===== config.mk =====
export PLATFORM = ihp-sg13g2
export DESIGN_NAME = tl_d_channel_arbiter_flat
export DESIGN_NICKNAME = d
export VERILOG_FILES = /design/src/rtl/tl_d_channel_arbiter_if.sv /design/src/rtl/tl_d_channel_arbiter.sv /design/src/flat_wrapper.sv
export SDC_FILE = /design/constraint.sdc
export NUM_CORES = 1
export LEC_CHECK = 0
export ABC_AREA = 1
export BUFFER_PORTS_ARGS = -buffer_cell sg13g2_buf_2
export CORE_ASPECT_RATIO = 0.5
export CORE_UTILIZATION = 25
export CTS_BUF_LIST = sg13g2_buf_2
export DETAILED_ROUTE_END_ITERATION = 8
export PLACE_DENSITY = 0.54
export SLEW_MARGIN = 20
export SYNTH_ARGS = -nofsm -noshare
export SYNTH_HDL_FRONTEND = slang
export SYNTH_SLANG_ARGS = --single-unit

===== constraint.sdc =====
create_clock -name clock -period 1.65 [get_ports clock]
set_clock_uncertainty 0.2 [all_clocks]
set_input_delay 0.165 -clock clock [delete_from_list [all_inputs] [get_ports clock]]
set_output_delay 0.165 -clock clock [all_outputs]
set_load 0.01 [all_outputs]

===== src/rtl/tl_d_channel_arbiter_if.sv =====
// D-channel bundle between NumIn upstream responders and the merged core-side D channel,
// plus the arbiter's status outputs.
interface tl_d_channel_arbiter_if #(
  parameter int unsigned NumIn = 2
);
  logic [NumIn-1:0]    in_valid;
  logic [NumIn-1:0]    in_ready;
  logic [3*NumIn-1:0]  in_opcode;
  logic [2*NumIn-1:0]  in_param;
  logic [4*NumIn-1:0]  in_size;
  logic [NumIn-1:0]    in_source;
  logic [NumIn-1:0]    in_sink;
  logic [NumIn-1:0]    in_denied;
  logic [NumIn-1:0]    in_corrupt;
  logic [32*NumIn-1:0] in_data;

  logic        d_valid;
  logic        d_ready;
  logic [2:0]  d_opcode;
  logic [1:0]  d_param;
  logic [3:0]  d_size;
  logic        d_source;
  logic        d_sink;
  logic        d_denied;
  logic        d_corrupt;
  logic [31:0] d_data;

  logic        busy;
  logic [1:0]  grant_idx;
  logic        err_size;

  // Responder/core side.
  modport master (
    output in_valid, in_opcode, in_param, in_size, in_source, in_sink, in_denied, in_corrupt,
           in_data, d_ready,
    input  in_ready, d_valid, d_opcode, d_param, d_size, d_source, d_sink, d_denied, d_corrupt,
           d_data, busy, grant_idx, err_size
  );

  // Arbiter side.
  modport slave (
    input  in_valid, in_opcode, in_param, in_size, in_source, in_sink, in_denied, in_corrupt,
           in_data, d_ready,
    output in_ready, d_valid, d_opcode, d_param, d_size, d_source, d_sink, d_denied, d_corrupt,
           d_data, busy, grant_idx, err_size
  );
endinterface


===== src/rtl/tl_d_channel_arbiter.sv =====
// Round-robin merge of NumIn TileLink D channels into one; multi-beat data responses hold
// the grant until their last beat so bursts never interleave. Datapath is pure muxing.
module tl_d_channel_arbiter #(
  parameter int unsigned NumIn     = 2,
  parameter int unsigned MaxLgSize = 6
) (
  input logic                  clock,
  input logic                  reset,
  tl_d_channel_arbiter_if.slave bus
);
  localparam int unsigned CntW = MaxLgSize - 1;

  typedef enum logic [0:0] {StIdle, StBurst} state_e;

  state_e          state_q, state_d;
  logic [1:0]      rr_ptr_q, rr_ptr_d;
  logic [1:0]      grant_q;
  logic [CntW-1:0] beats_left_q, beats_left_d;
  logic            err_q, err_d;
  logic            stall_q, stall_d;

  logic            found, held_valid, fire, oversize, is_data;
  logic [1:0]      winner, grant;
  logic [3:0]      eff_size;
  logic [CntW-1:0] beats;

  function automatic logic [1:0] inc_idx(logic [1:0] x);
    return (32'(x) == NumIn - 1) ? 2'd0 : x + 2'd1;
  endfunction

  // First valid input at or after rr_ptr, wrapping modulo NumIn.
  always_comb begin
    found  = 1'b0;
    winner = '0;
    for (int unsigned off = 0; off < NumIn; off++) begin
      for (int unsigned j = 0; j < NumIn; j++) begin
        if (!found && bus.in_valid[j] && (j == (32'(rr_ptr_q) + off) % NumIn)) begin
          found  = 1'b1;
          winner = 2'(j);
        end
      end
    end
  end

  always_comb begin
    held_valid = 1'b0;
    for (int unsigned j = 0; j < NumIn; j++) begin
      if (grant_q == 2'(j)) held_valid = bus.in_valid[j];
    end
  end

  // A beat stalled by d_ready keeps its grant even if a closer input becomes valid.
  always_comb begin
    if (state_q == StBurst)         grant = grant_q;
    else if (stall_q && held_valid) grant = grant_q;
    else if (found)                 grant = winner;
    else                            grant = grant_q;
  end

  always_comb begin
    bus.d_valid   = 1'b0;
    bus.d_opcode  = '0;
    bus.d_param   = '0;
    bus.d_size    = '0;
    bus.d_source  = 1'b0;
    bus.d_sink    = 1'b0;
    bus.d_denied  = 1'b0;
    bus.d_corrupt = 1'b0;
    bus.d_data    = '0;
    for (int unsigned i = 0; i < NumIn; i++) begin
      if (grant == 2'(i)) begin
        bus.d_valid   = bus.in_valid[i];
        bus.d_opcode  = bus.in_opcode[3*i +: 3];
        bus.d_param   = bus.in_param[2*i +: 2];
        bus.d_size    = bus.in_size[4*i +: 4];
        bus.d_source  = bus.in_source[i];
        bus.d_sink    = bus.in_sink[i];
        bus.d_denied  = bus.in_denied[i];
        bus.d_corrupt = bus.in_corrupt[i];
        bus.d_data    = bus.in_data[32*i +: 32];
      end
    end
    bus.in_ready = '0;
    for (int unsigned i = 0; i < NumIn; i++) begin
      bus.in_ready[i] = bus.d_ready & bus.d_valid & (grant == 2'(i));
    end
  end

  assign fire          = bus.d_valid & bus.d_ready;
  assign is_data       = (bus.d_opcode == 3'd1) || (bus.d_opcode == 3'd5);
  assign oversize      = bus.d_size > 4'(MaxLgSize);
  assign eff_size      = oversize ? 4'(MaxLgSize) : bus.d_size;
  assign beats         = (is_data && eff_size > 4'd2) ? (CntW'(1) << (eff_size - 4'd2)) : CntW'(1);
  assign bus.busy      = (state_q == StBurst);
  assign bus.grant_idx = grant;
  assign bus.err_size  = err_q;

  always_comb begin
    state_d      = state_q;
    rr_ptr_d     = rr_ptr_q;
    beats_left_d = beats_left_q;
    err_d        = err_q;
    stall_d      = (state_q == StIdle) & bus.d_valid & ~bus.d_ready;
    unique case (state_q)
      StIdle: begin
        if (fire) begin
          if (oversize) err_d = 1'b1;
          if (beats == CntW'(1)) begin
            rr_ptr_d = inc_idx(grant);
          end else begin
            state_d      = StBurst;
            beats_left_d = beats - CntW'(1);
          end
        end
      end
      StBurst: begin
        if (fire) begin
          beats_left_d = beats_left_q - CntW'(1);
          if (beats_left_q == CntW'(1)) begin
            state_d  = StIdle;
            rr_ptr_d = inc_idx(grant_q);
          end
        end
      end
      default: state_d = StIdle;
    endcase
  end

  always_ff @(posedge clock) begin
    if (reset) begin
      state_q      <= StIdle;
      rr_ptr_q     <= '0;
      grant_q      <= '0;
      beats_left_q <= '0;
      err_q        <= 1'b0;
      stall_q      <= 1'b0;
    end else begin
      state_q      <= state_d;
      rr_ptr_q     <= rr_ptr_d;
      grant_q      <= grant;
      beats_left_q <= beats_left_d;
      err_q        <= err_d;
      stall_q      <= stall_d;
    end
  end
endmodule


===== src/flat_wrapper.sv =====
// flat-port wrapper written by rule: the top's interface ports become plain ports
module tl_d_channel_arbiter_flat 
#(
  parameter int unsigned NumIn     = 2,
  parameter int unsigned MaxLgSize = 6
)
  (clock, reset, bus_in_valid, bus_in_opcode, bus_in_param, bus_in_size, bus_in_source, bus_in_sink, bus_in_denied, bus_in_corrupt, bus_in_data, bus_d_ready, bus_in_ready, bus_d_valid, bus_d_opcode, bus_d_param, bus_d_size, bus_d_source, bus_d_sink, bus_d_denied, bus_d_corrupt, bus_d_data, bus_busy, bus_grant_idx, bus_err_size);
  tl_d_channel_arbiter_if #(.NumIn(NumIn)) bus_i ();
  input logic clock;
  input logic reset;
  input wire logic [$bits(bus_i.in_valid)-1:0] bus_in_valid;
  input wire logic [$bits(bus_i.in_opcode)-1:0] bus_in_opcode;
  input wire logic [$bits(bus_i.in_param)-1:0] bus_in_param;
  input wire logic [$bits(bus_i.in_size)-1:0] bus_in_size;
  input wire logic [$bits(bus_i.in_source)-1:0] bus_in_source;
  input wire logic [$bits(bus_i.in_sink)-1:0] bus_in_sink;
  input wire logic [$bits(bus_i.in_denied)-1:0] bus_in_denied;
  input wire logic [$bits(bus_i.in_corrupt)-1:0] bus_in_corrupt;
  input wire logic [$bits(bus_i.in_data)-1:0] bus_in_data;
  input wire logic [$bits(bus_i.d_ready)-1:0] bus_d_ready;
  output wire logic [$bits(bus_i.in_ready)-1:0] bus_in_ready;
  output wire logic [$bits(bus_i.d_valid)-1:0] bus_d_valid;
  output wire logic [$bits(bus_i.d_opcode)-1:0] bus_d_opcode;
  output wire logic [$bits(bus_i.d_param)-1:0] bus_d_param;
  output wire logic [$bits(bus_i.d_size)-1:0] bus_d_size;
  output wire logic [$bits(bus_i.d_source)-1:0] bus_d_source;
  output wire logic [$bits(bus_i.d_sink)-1:0] bus_d_sink;
  output wire logic [$bits(bus_i.d_denied)-1:0] bus_d_denied;
  output wire logic [$bits(bus_i.d_corrupt)-1:0] bus_d_corrupt;
  output wire logic [$bits(bus_i.d_data)-1:0] bus_d_data;
  output wire logic [$bits(bus_i.busy)-1:0] bus_busy;
  output wire logic [$bits(bus_i.grant_idx)-1:0] bus_grant_idx;
  output wire logic [$bits(bus_i.err_size)-1:0] bus_err_size;
  assign bus_i.in_valid = bus_in_valid;
  assign bus_i.in_opcode = bus_in_opcode;
  assign bus_i.in_param = bus_in_param;
  assign bus_i.in_size = bus_in_size;
  assign bus_i.in_source = bus_in_source;
  assign bus_i.in_sink = bus_in_sink;
  assign bus_i.in_denied = bus_in_denied;
  assign bus_i.in_corrupt = bus_in_corrupt;
  assign bus_i.in_data = bus_in_data;
  assign bus_i.d_ready = bus_d_ready;
  assign bus_in_ready = bus_i.in_ready;
  assign bus_d_valid = bus_i.d_valid;
  assign bus_d_opcode = bus_i.d_opcode;
  assign bus_d_param = bus_i.d_param;
  assign bus_d_size = bus_i.d_size;
  assign bus_d_source = bus_i.d_source;
  assign bus_d_sink = bus_i.d_sink;
  assign bus_d_denied = bus_i.d_denied;
  assign bus_d_corrupt = bus_i.d_corrupt;
  assign bus_d_data = bus_i.d_data;
  assign bus_busy = bus_i.busy;
  assign bus_grant_idx = bus_i.grant_idx;
  assign bus_err_size = bus_i.err_size;
  tl_d_channel_arbiter #(.NumIn(NumIn), .MaxLgSize(MaxLgSize)) u_core (.clock(clock), .reset(reset), .bus(bus_i));
endmodule

**Word level (Yosys, flattened, before mapping)**

Index checks and enable logic that the tools add are counted.

- Logic and storage cells: 101
- Bits in registers: 11

- Bitwise logic cells: 7
- Magnitude comparators: 2
- Add/sub/neg operators: 6
- Shift operators: 1
- Reductions and logical operators: 20
- Equal/unequal tests: 11
- Mux-type cells: 48

Operators by type and width:

| kind | count |
|---|---|
| $logic_not A32 Y1 | 2 |
| $mux W32 | 2 |
| $mux W1 | 27 |
| $mux W5 | 4 |
| $mux W2 | 7 |
| $mux W4 | 3 |
| $eq A5 B1 Y1 const B | 2 |
| $pmux W5 S2 | 1 |
| $sub A5 B1 Y5 const B | 2 |
| $logic_and A1 B1 Y1 | 9 |
| $ne A2 B2 Y1 const B | 4 |
| $mux W3 | 2 |
| $reduce_and A3 Y1 | 2 |
| $and A1 B1 Y1 | 5 |
| $shl A1 B4 Y5 const A | 1 |
| $eq A2 B1 Y1 const B | 2 |
| $gt A4 B2 Y1 const B | 1 |
| $gt A4 B3 Y1 const B | 1 |
| $logic_not A2 Y1 | 2 |
| $pmux W1 S2 | 2 |
| $reduce_and A4 Y1 | 1 |
| $sub A4 B2 Y4 const B | 1 |
| $add A1 B1 Y1 const B | 3 |
| $eq A3 B1 Y1 const B | 1 |
| other kinds (5) | 8 |

**Logic depth before layout (Yosys ltp)**

- Depth in word-level cells: 30
- Gate-level depth with buffers: 17

**Least setup slack after synthesis**

No wires, ideal clock.

- Path type: reg-to-reg
- Start: register u_core.state_q (netlist: u_core.bus.busy)
- End: register u_core.beats_left_q[4]
- Setup slack: 0.019 ns
- Stages on the path, launching flop included: 16
- Data arrival time: 1.308 ns
- Cells stage by stage: dfrbpq_1 -> buf_4 -> inv_4 -> nand2_1 -> nand3b_1 -> buf_2 -> buf_2 -> nand3_1 -> nand2_1 -> nor2_1 -> nand2_1 -> nand2_1 -> nand2_1 -> nand2_2 -> nand2_1 -> a21oi_1

- Longest elaborated chain between the ends: 13
- Elaborated cells between the ends (all ways): 30
- Those cells by class: 2 x add/sub; 2 x order compare; 7 x eq/ne; 1 x shift; 12 x mux; 2 x bitwise; 4 x reduce/logical

RTL lines:

| item | RTL line | source |
|---|---|---|
| from (decl) | tl_d_channel_arbiter.sv:15 | `state_e state_q, state_d;` |
| from (signal assigned) | tl_d_channel_arbiter.sv:131 | `state_q <= StIdle;` |
| from (signal assigned) | tl_d_channel_arbiter.sv:138 | `state_q <= state_d;` |
| $mux W2 * | tl_d_channel_arbiter.sv:54 | `if (state_q == StBurst) grant = grant_q;` |
| $logic_not A2 Y1 | tl_d_channel_arbiter.sv:71 | `if (grant == 2'(i)) begin` |
| $mux W4 | tl_d_channel_arbiter.sv:71 |  |
| $mux W4 * | tl_d_channel_arbiter.sv:71 |  |
| via bus_d_size[2] | flat_wrapper.sv:25 | `output wire logic [$bits(bus_i.d_size)-1:0] bus_d_size;` |
| $gt A4 B3 Y1 | tl_d_channel_arbiter.sv:91 | `assign oversize = bus.d_size > 4'(MaxLgSize);` |
| $mux W4 * | tl_d_channel_arbiter.sv:92 | `assign eff_size = oversize ? 4'(MaxLgSize) : bus.d_size;` |
| $sub A4 B2 Y4 or $gt A4 B2 Y1 (tied branches) | tl_d_channel_arbiter.sv:93 | `assign beats = (is_data && eff_size > 4'd2) ? (CntW'(1) << (eff_size - 4'd2)) : CntW'(1);` |
| $shl A1 B4 Y5 or $logic_and A1 B1 Y1 (tied branches) | tl_d_channel_arbiter.sv:93 |  |
| $mux W5 * | tl_d_channel_arbiter.sv:93 |  |
| $sub A5 B1 Y5 | tl_d_channel_arbiter.sv:112 | `beats_left_d = beats - CntW'(1);` |
| $mux W5 | tl_d_channel_arbiter.sv:108 | `if (beats == CntW'(1)) begin` |
| $mux W5 | tl_d_channel_arbiter.sv:106 | `if (fire) begin` |
| $pmux W5 S2 | tl_d_channel_arbiter.sv:104 | `unique case (state_q)` |
| to (signal assigned) | tl_d_channel_arbiter.sv:141 | `beats_left_q <= beats_left_d;` |
| to (decl) | tl_d_channel_arbiter.sv:18 | `logic [CntW-1:0] beats_left_q, beats_left_d;` |

Mark *: on every way through the listed nets, which the timed path passes. The rest lies on a longest branch. The select of a mux whose other input is x is not followed.
A chain may end at the register's enable or synchronous reset.

**Worst setup path after layout**

- Start: register u_core.state_q (netlist: u_core.bus.busy)
- End: register u_core.beats_left_q[4]

- Longest elaborated chain between the ends: 13
- Elaborated cells between the ends (all ways): 30
- Those cells by class: 2 x add/sub; 2 x order compare; 7 x eq/ne; 1 x shift; 12 x mux; 2 x bitwise; 4 x reduce/logical

RTL lines:

| item | RTL line |
|---|---|
| $mux W2 | tl_d_channel_arbiter.sv:54 |
| $logic_not A2 Y1 | tl_d_channel_arbiter.sv:71 |
| $mux W4 (2 in a row) | tl_d_channel_arbiter.sv:71 |
| $gt A4 B3 Y1 | tl_d_channel_arbiter.sv:91 |
| $mux W4 | tl_d_channel_arbiter.sv:92 |
| $sub A4 B2 Y4 or $gt A4 B2 Y1 (tied branches) | tl_d_channel_arbiter.sv:93 |
| $shl A1 B4 Y5 or $logic_and A1 B1 Y1 (tied branches) | tl_d_channel_arbiter.sv:93 |
| $mux W5 | tl_d_channel_arbiter.sv:93 |
| $sub A5 B1 Y5 | tl_d_channel_arbiter.sv:112 |
| $mux W5 | tl_d_channel_arbiter.sv:108 |
| $mux W5 | tl_d_channel_arbiter.sv:106 |
| $pmux W5 S2 | tl_d_channel_arbiter.sv:104 |

Parallel ways exist; a longest one is shown, timed or not. The select of a mux whose other input is x is not followed.

==> impl_summary.md <==
Run status
The flow ran to the end, but the final reports show violations. The checks that failed: setup timing.

Global route
The total overflow reported by the global router is 0. The wire length of the first global-routing pass is 14600 um. The largest net degree at the start of global routing is 9.

The overall routing resource usage is 0.0694. The via count of the first global-routing pass is 2101. The number of antenna violations at the first check in global routing came to 0.

Clock tree
CTS saw 11 sinks. The later pin in the worst-skew pair is clocked with a latency of 0.17 ns. The largest buffer count on any clock path is 2. CTS placed an instance of buf_2 at the clock tree root. The number of buffers created by CTS is 3.

In this run the number of H-tree levels came out at 1. The clock-pin slew on the worst setup and hold paths is 0.07 ns. TritonCTS built the clock tree.

Yosys
The number of unique standard cell types used by synthesis is 21. Ranked by total cell area, the synthesized netlist is headed by dfrbpq_1, nand2_1, o21ai_1. The share of synthesized area occupied by flip-flops and latches is 0.220. The most repeated cell in the gate-level netlist after synthesis is nand2_1. The number of warning messages in the yosys log is 1. After synthesis, the most frequently instantiated cells are nand2_1, inv_1, o21ai_1, nand3_1.

The share of synthesized area in the top cell type comes to 0.220. The synthesized design contains 11 register bits. The prevailing post-synth register cell is dfrbpq_1.

In this run the mean area of a mapped cell was 9.56 um2. Synthesis handed over a netlist of 256 instances. The most area-hungry cell type in the Yosys netlist is dfrbpq_1. The synthesized cell area is 2450 um2.

Power and ir drop
Power spread over the standard cell area amounts to 232 nW/um2. The switching power share of the total is 0.327. The sequential power share is 0.364.

Of the total power, the clock network draws 0.094. The net switching power figure is 0.344 mW. The leakage power is 327 nW. Internal power comes to 0.708 mW.

Overall power consumption after layout is estimated at 1.05 mW. The share of total power dissipated in combinational logic is 0.541. IR analysis of the VDD net gives a maximum drop of 4.13 mV.

Timing
The hold violation count in the final report is 0. Setup slack on the critical path of the routed design comes to -0.00158 ns. The fmax is 605 MHz.

The post-route fraction of the period consumed by the critical path is 1.00. The max-slew violation count was 0. Setup repair after global routing could not meet its margin everywhere.

Setup violations remaining at the end of the flow were counted as 1. The smallest clock period supported by the final layout is computed as 1.65 ns. At the pin with the least slew margin, the transition time is 0.152 ns. Final hold analysis gives a worst-case slack of 0.113 ns. The number of max-fanout violations in the final report is 0. In this run the tightest slew margin relative to its limit is 0.939. After routing, the total negative slack on setup checks comes to -0.00158 ns.

Floorplanning
The initial utilization of the core area, before any placement, comes to 0.258. After floorplanning, the core was sized to cover 9470 um2. The die covers 18400 um2. The number of rows in the core area is 18. Measured along the x axis, the die boundary spans 175 um.

The y dimension of the die is 105 um. The flow inserted 0 tap cells. For this design the top-level I/O count stands at 147.

Place
The HPWL after detailed placement is 8600 um. The number of buffers added on ports is 146. OpenSTA, run right after detailed placement, puts the worst setup slack at -0.0433 ns. Summing all placed instances gives a cell area of 4040 um2. The weighted congestion reported at the end of routability-driven placement is 0.545.

Counting tap cells, the placed design contains a total of 434 instances.

Cells and area
0 antenna diodes ended up in the layout. From synthesis to final layout, the design area changed by 85.8%. The total number of nets in the final design is 551. After filler insertion, the fill cell instance count of the layout stands at 650.

The area occupied by multi-input gates is 1580 um2. In the final layout, the share of cells above drive strength 1 is 0.470. The cell area after layout is 4550 um2. The final instance count without filler cells is 455. At the end of the flow the core is filled with cells to 0.480.

The sequential cell area in the final layout is 544 um2.

Setup path
The type of the worst setup path is reg2reg. The slowest stage of the critical path belongs to the cell dfrbpq_2. STA classifies the critical path startpoint as a register. Data on the critical path arrives at its endpoint at 1.51 ns. The required time reported for the critical path endpoint is 1.51 ns. On the worst path, the slowest cell contributes a delay of 0.23 ns. Traced cell by cell, the critical path runs through nor2b_2 -> nand3b_1 -> buf_2 -> buf_8 -> buf_1 -> nand3_1 -> nand2_1 -> nand2_2 -> nand2_2 -> nand2_2 -> nand2_2 -> nand2_2 -> buf_1 -> nand2_2 -> a21oi_2.

The peak fanout along the critical path is 7. Among the stages of the critical path, the cell type that occurs most often is nand2_2. The critical path endpoint category is a register.

Detailed routing
In this run the remaining antenna-violating nets after routing total 0. The violation count after the first detailed-route iteration is 84. The overall via count from detail_route is 2208.

The number of remaining DRC errors is 0. Using the TritonRoute via totals, the vias-per-cell ratio works out to 4.85. The number of iterations in the first detailed-routing pass is 6. Dividing the detail-routed wire length by the instance count gives 22.3 um.

For this block, the routed nets add up to 10200 um of wire.

Run
Across the run, the number of max-cap violations was 0.

Hold path
The worst hold path belongs to the class reg2reg.
[final cells by class]
| cell class | instances | share of cell area |
|---|---|---|
| Clock buffer | 3 | 0.00599 |
| Clock inverter | 1 | 0.00120 |
| Inverter | 59 | 0.0726 |
| Multi-Input combinational cell | 174 | 0.348 |
| Sequential cell | 11 | 0.120 |
| Tie cell | 11 | 0.0176 |
| Timing Repair Buffer | 196 | 0.435 |
[what timing repair did]
action	CTS	global route
hold buffers	2	0
setup buffers	11	7
setup endpoints to repair	42	53
hold endpoints to repair	7	0
resized for setup	20	48
pin swaps	3	16
[state kept, by name, indices dropped and copies added (netlist names)]
register             count
u_core.grant_q           2
u_core.bus.busy          1
u_core.rr_ptr_q          1
u_core.stall_q           1
u_core.bus.err_size      1
u_core.beats_left_q      5
[logic make-up after synthesis]
family                    after synthesis  share of synthesized area
xor gates and xnor gates                2                     0.0119
DFF                                    11                      0.220
AOI/OAI and AO/OA                      55                      0.205
buffers and inverters                  70                      0.170
other                                   1                    0.00297
and+or+nand+nor                       117                      0.389
[final timing paths]
path / start / endpoint / slack (ns) / depth (start not counted)
max: u_core.bus.busy / u_core.beats_left_q[4] / -0.002 / 15
min: u_core.bus.err_size / u_core.bus.err_size / 0.11 / 2
max reg2reg: u_core.bus.busy / u_core.beats_left_q[4] / -0.002 / 15
min reg2reg: u_core.bus.err_size / u_core.bus.err_size / 0.11 / 2
[worst max-delay path: cells and delay by family (launching register included)]
family	cells	cell delay (ns)
AO/OA/AOI/OAI	1	0.06
buffers and inverters	4	0.38
flip-flops	1	0.23
AND/OR/NAND/NOR	10	0.69
[routing by layer]
layer,global-route usage,part of all wire,vias up,routed length [um]
Metal4,0,0.023,0,234
Metal5,0,0,-,0
Metal3,0.0865,0.33,59,3370
Metal2,0.209,0.65,965,6570
Metal1,-,-,1184,-
[power groups by stage]
stage | sequential, mW | clock, mW | combinational [mW]
2_1_floorplan | 0.388 | 0 | 0.216
3_3_place_gp | 0.389 | 0 | 0.468
3_5_place_dp | 0.390 | 0 | 0.472
4_1_cts | 0.383 | 0.103 | 0.505
5_1_grt | 0.384 | 0.110 | 0.622
6_report | 0.384 | 0.0993 | 0.570
[placed cells by master, fill, tap and decap left out, types with 3 or more instances in the layout]
cell	netlist	final
a21oi_1	12	11
buf_1	8	22
buf_16	0	3
buf_2	2	161
buf_4	1	5
buf_8	0	6
dfrbpq_1	11	8
dfrbpq_2	0	3
inv_1	58	57
nand2_1	67	49
nand2_2	5	23
nand3_1	15	15
nand4_1	5	5
nor2_1	12	6
nor2_2	0	6
nor2b_1	7	5
o21ai_1	42	42
tiehi	1	11
Power figures use the tool's default switching activity.
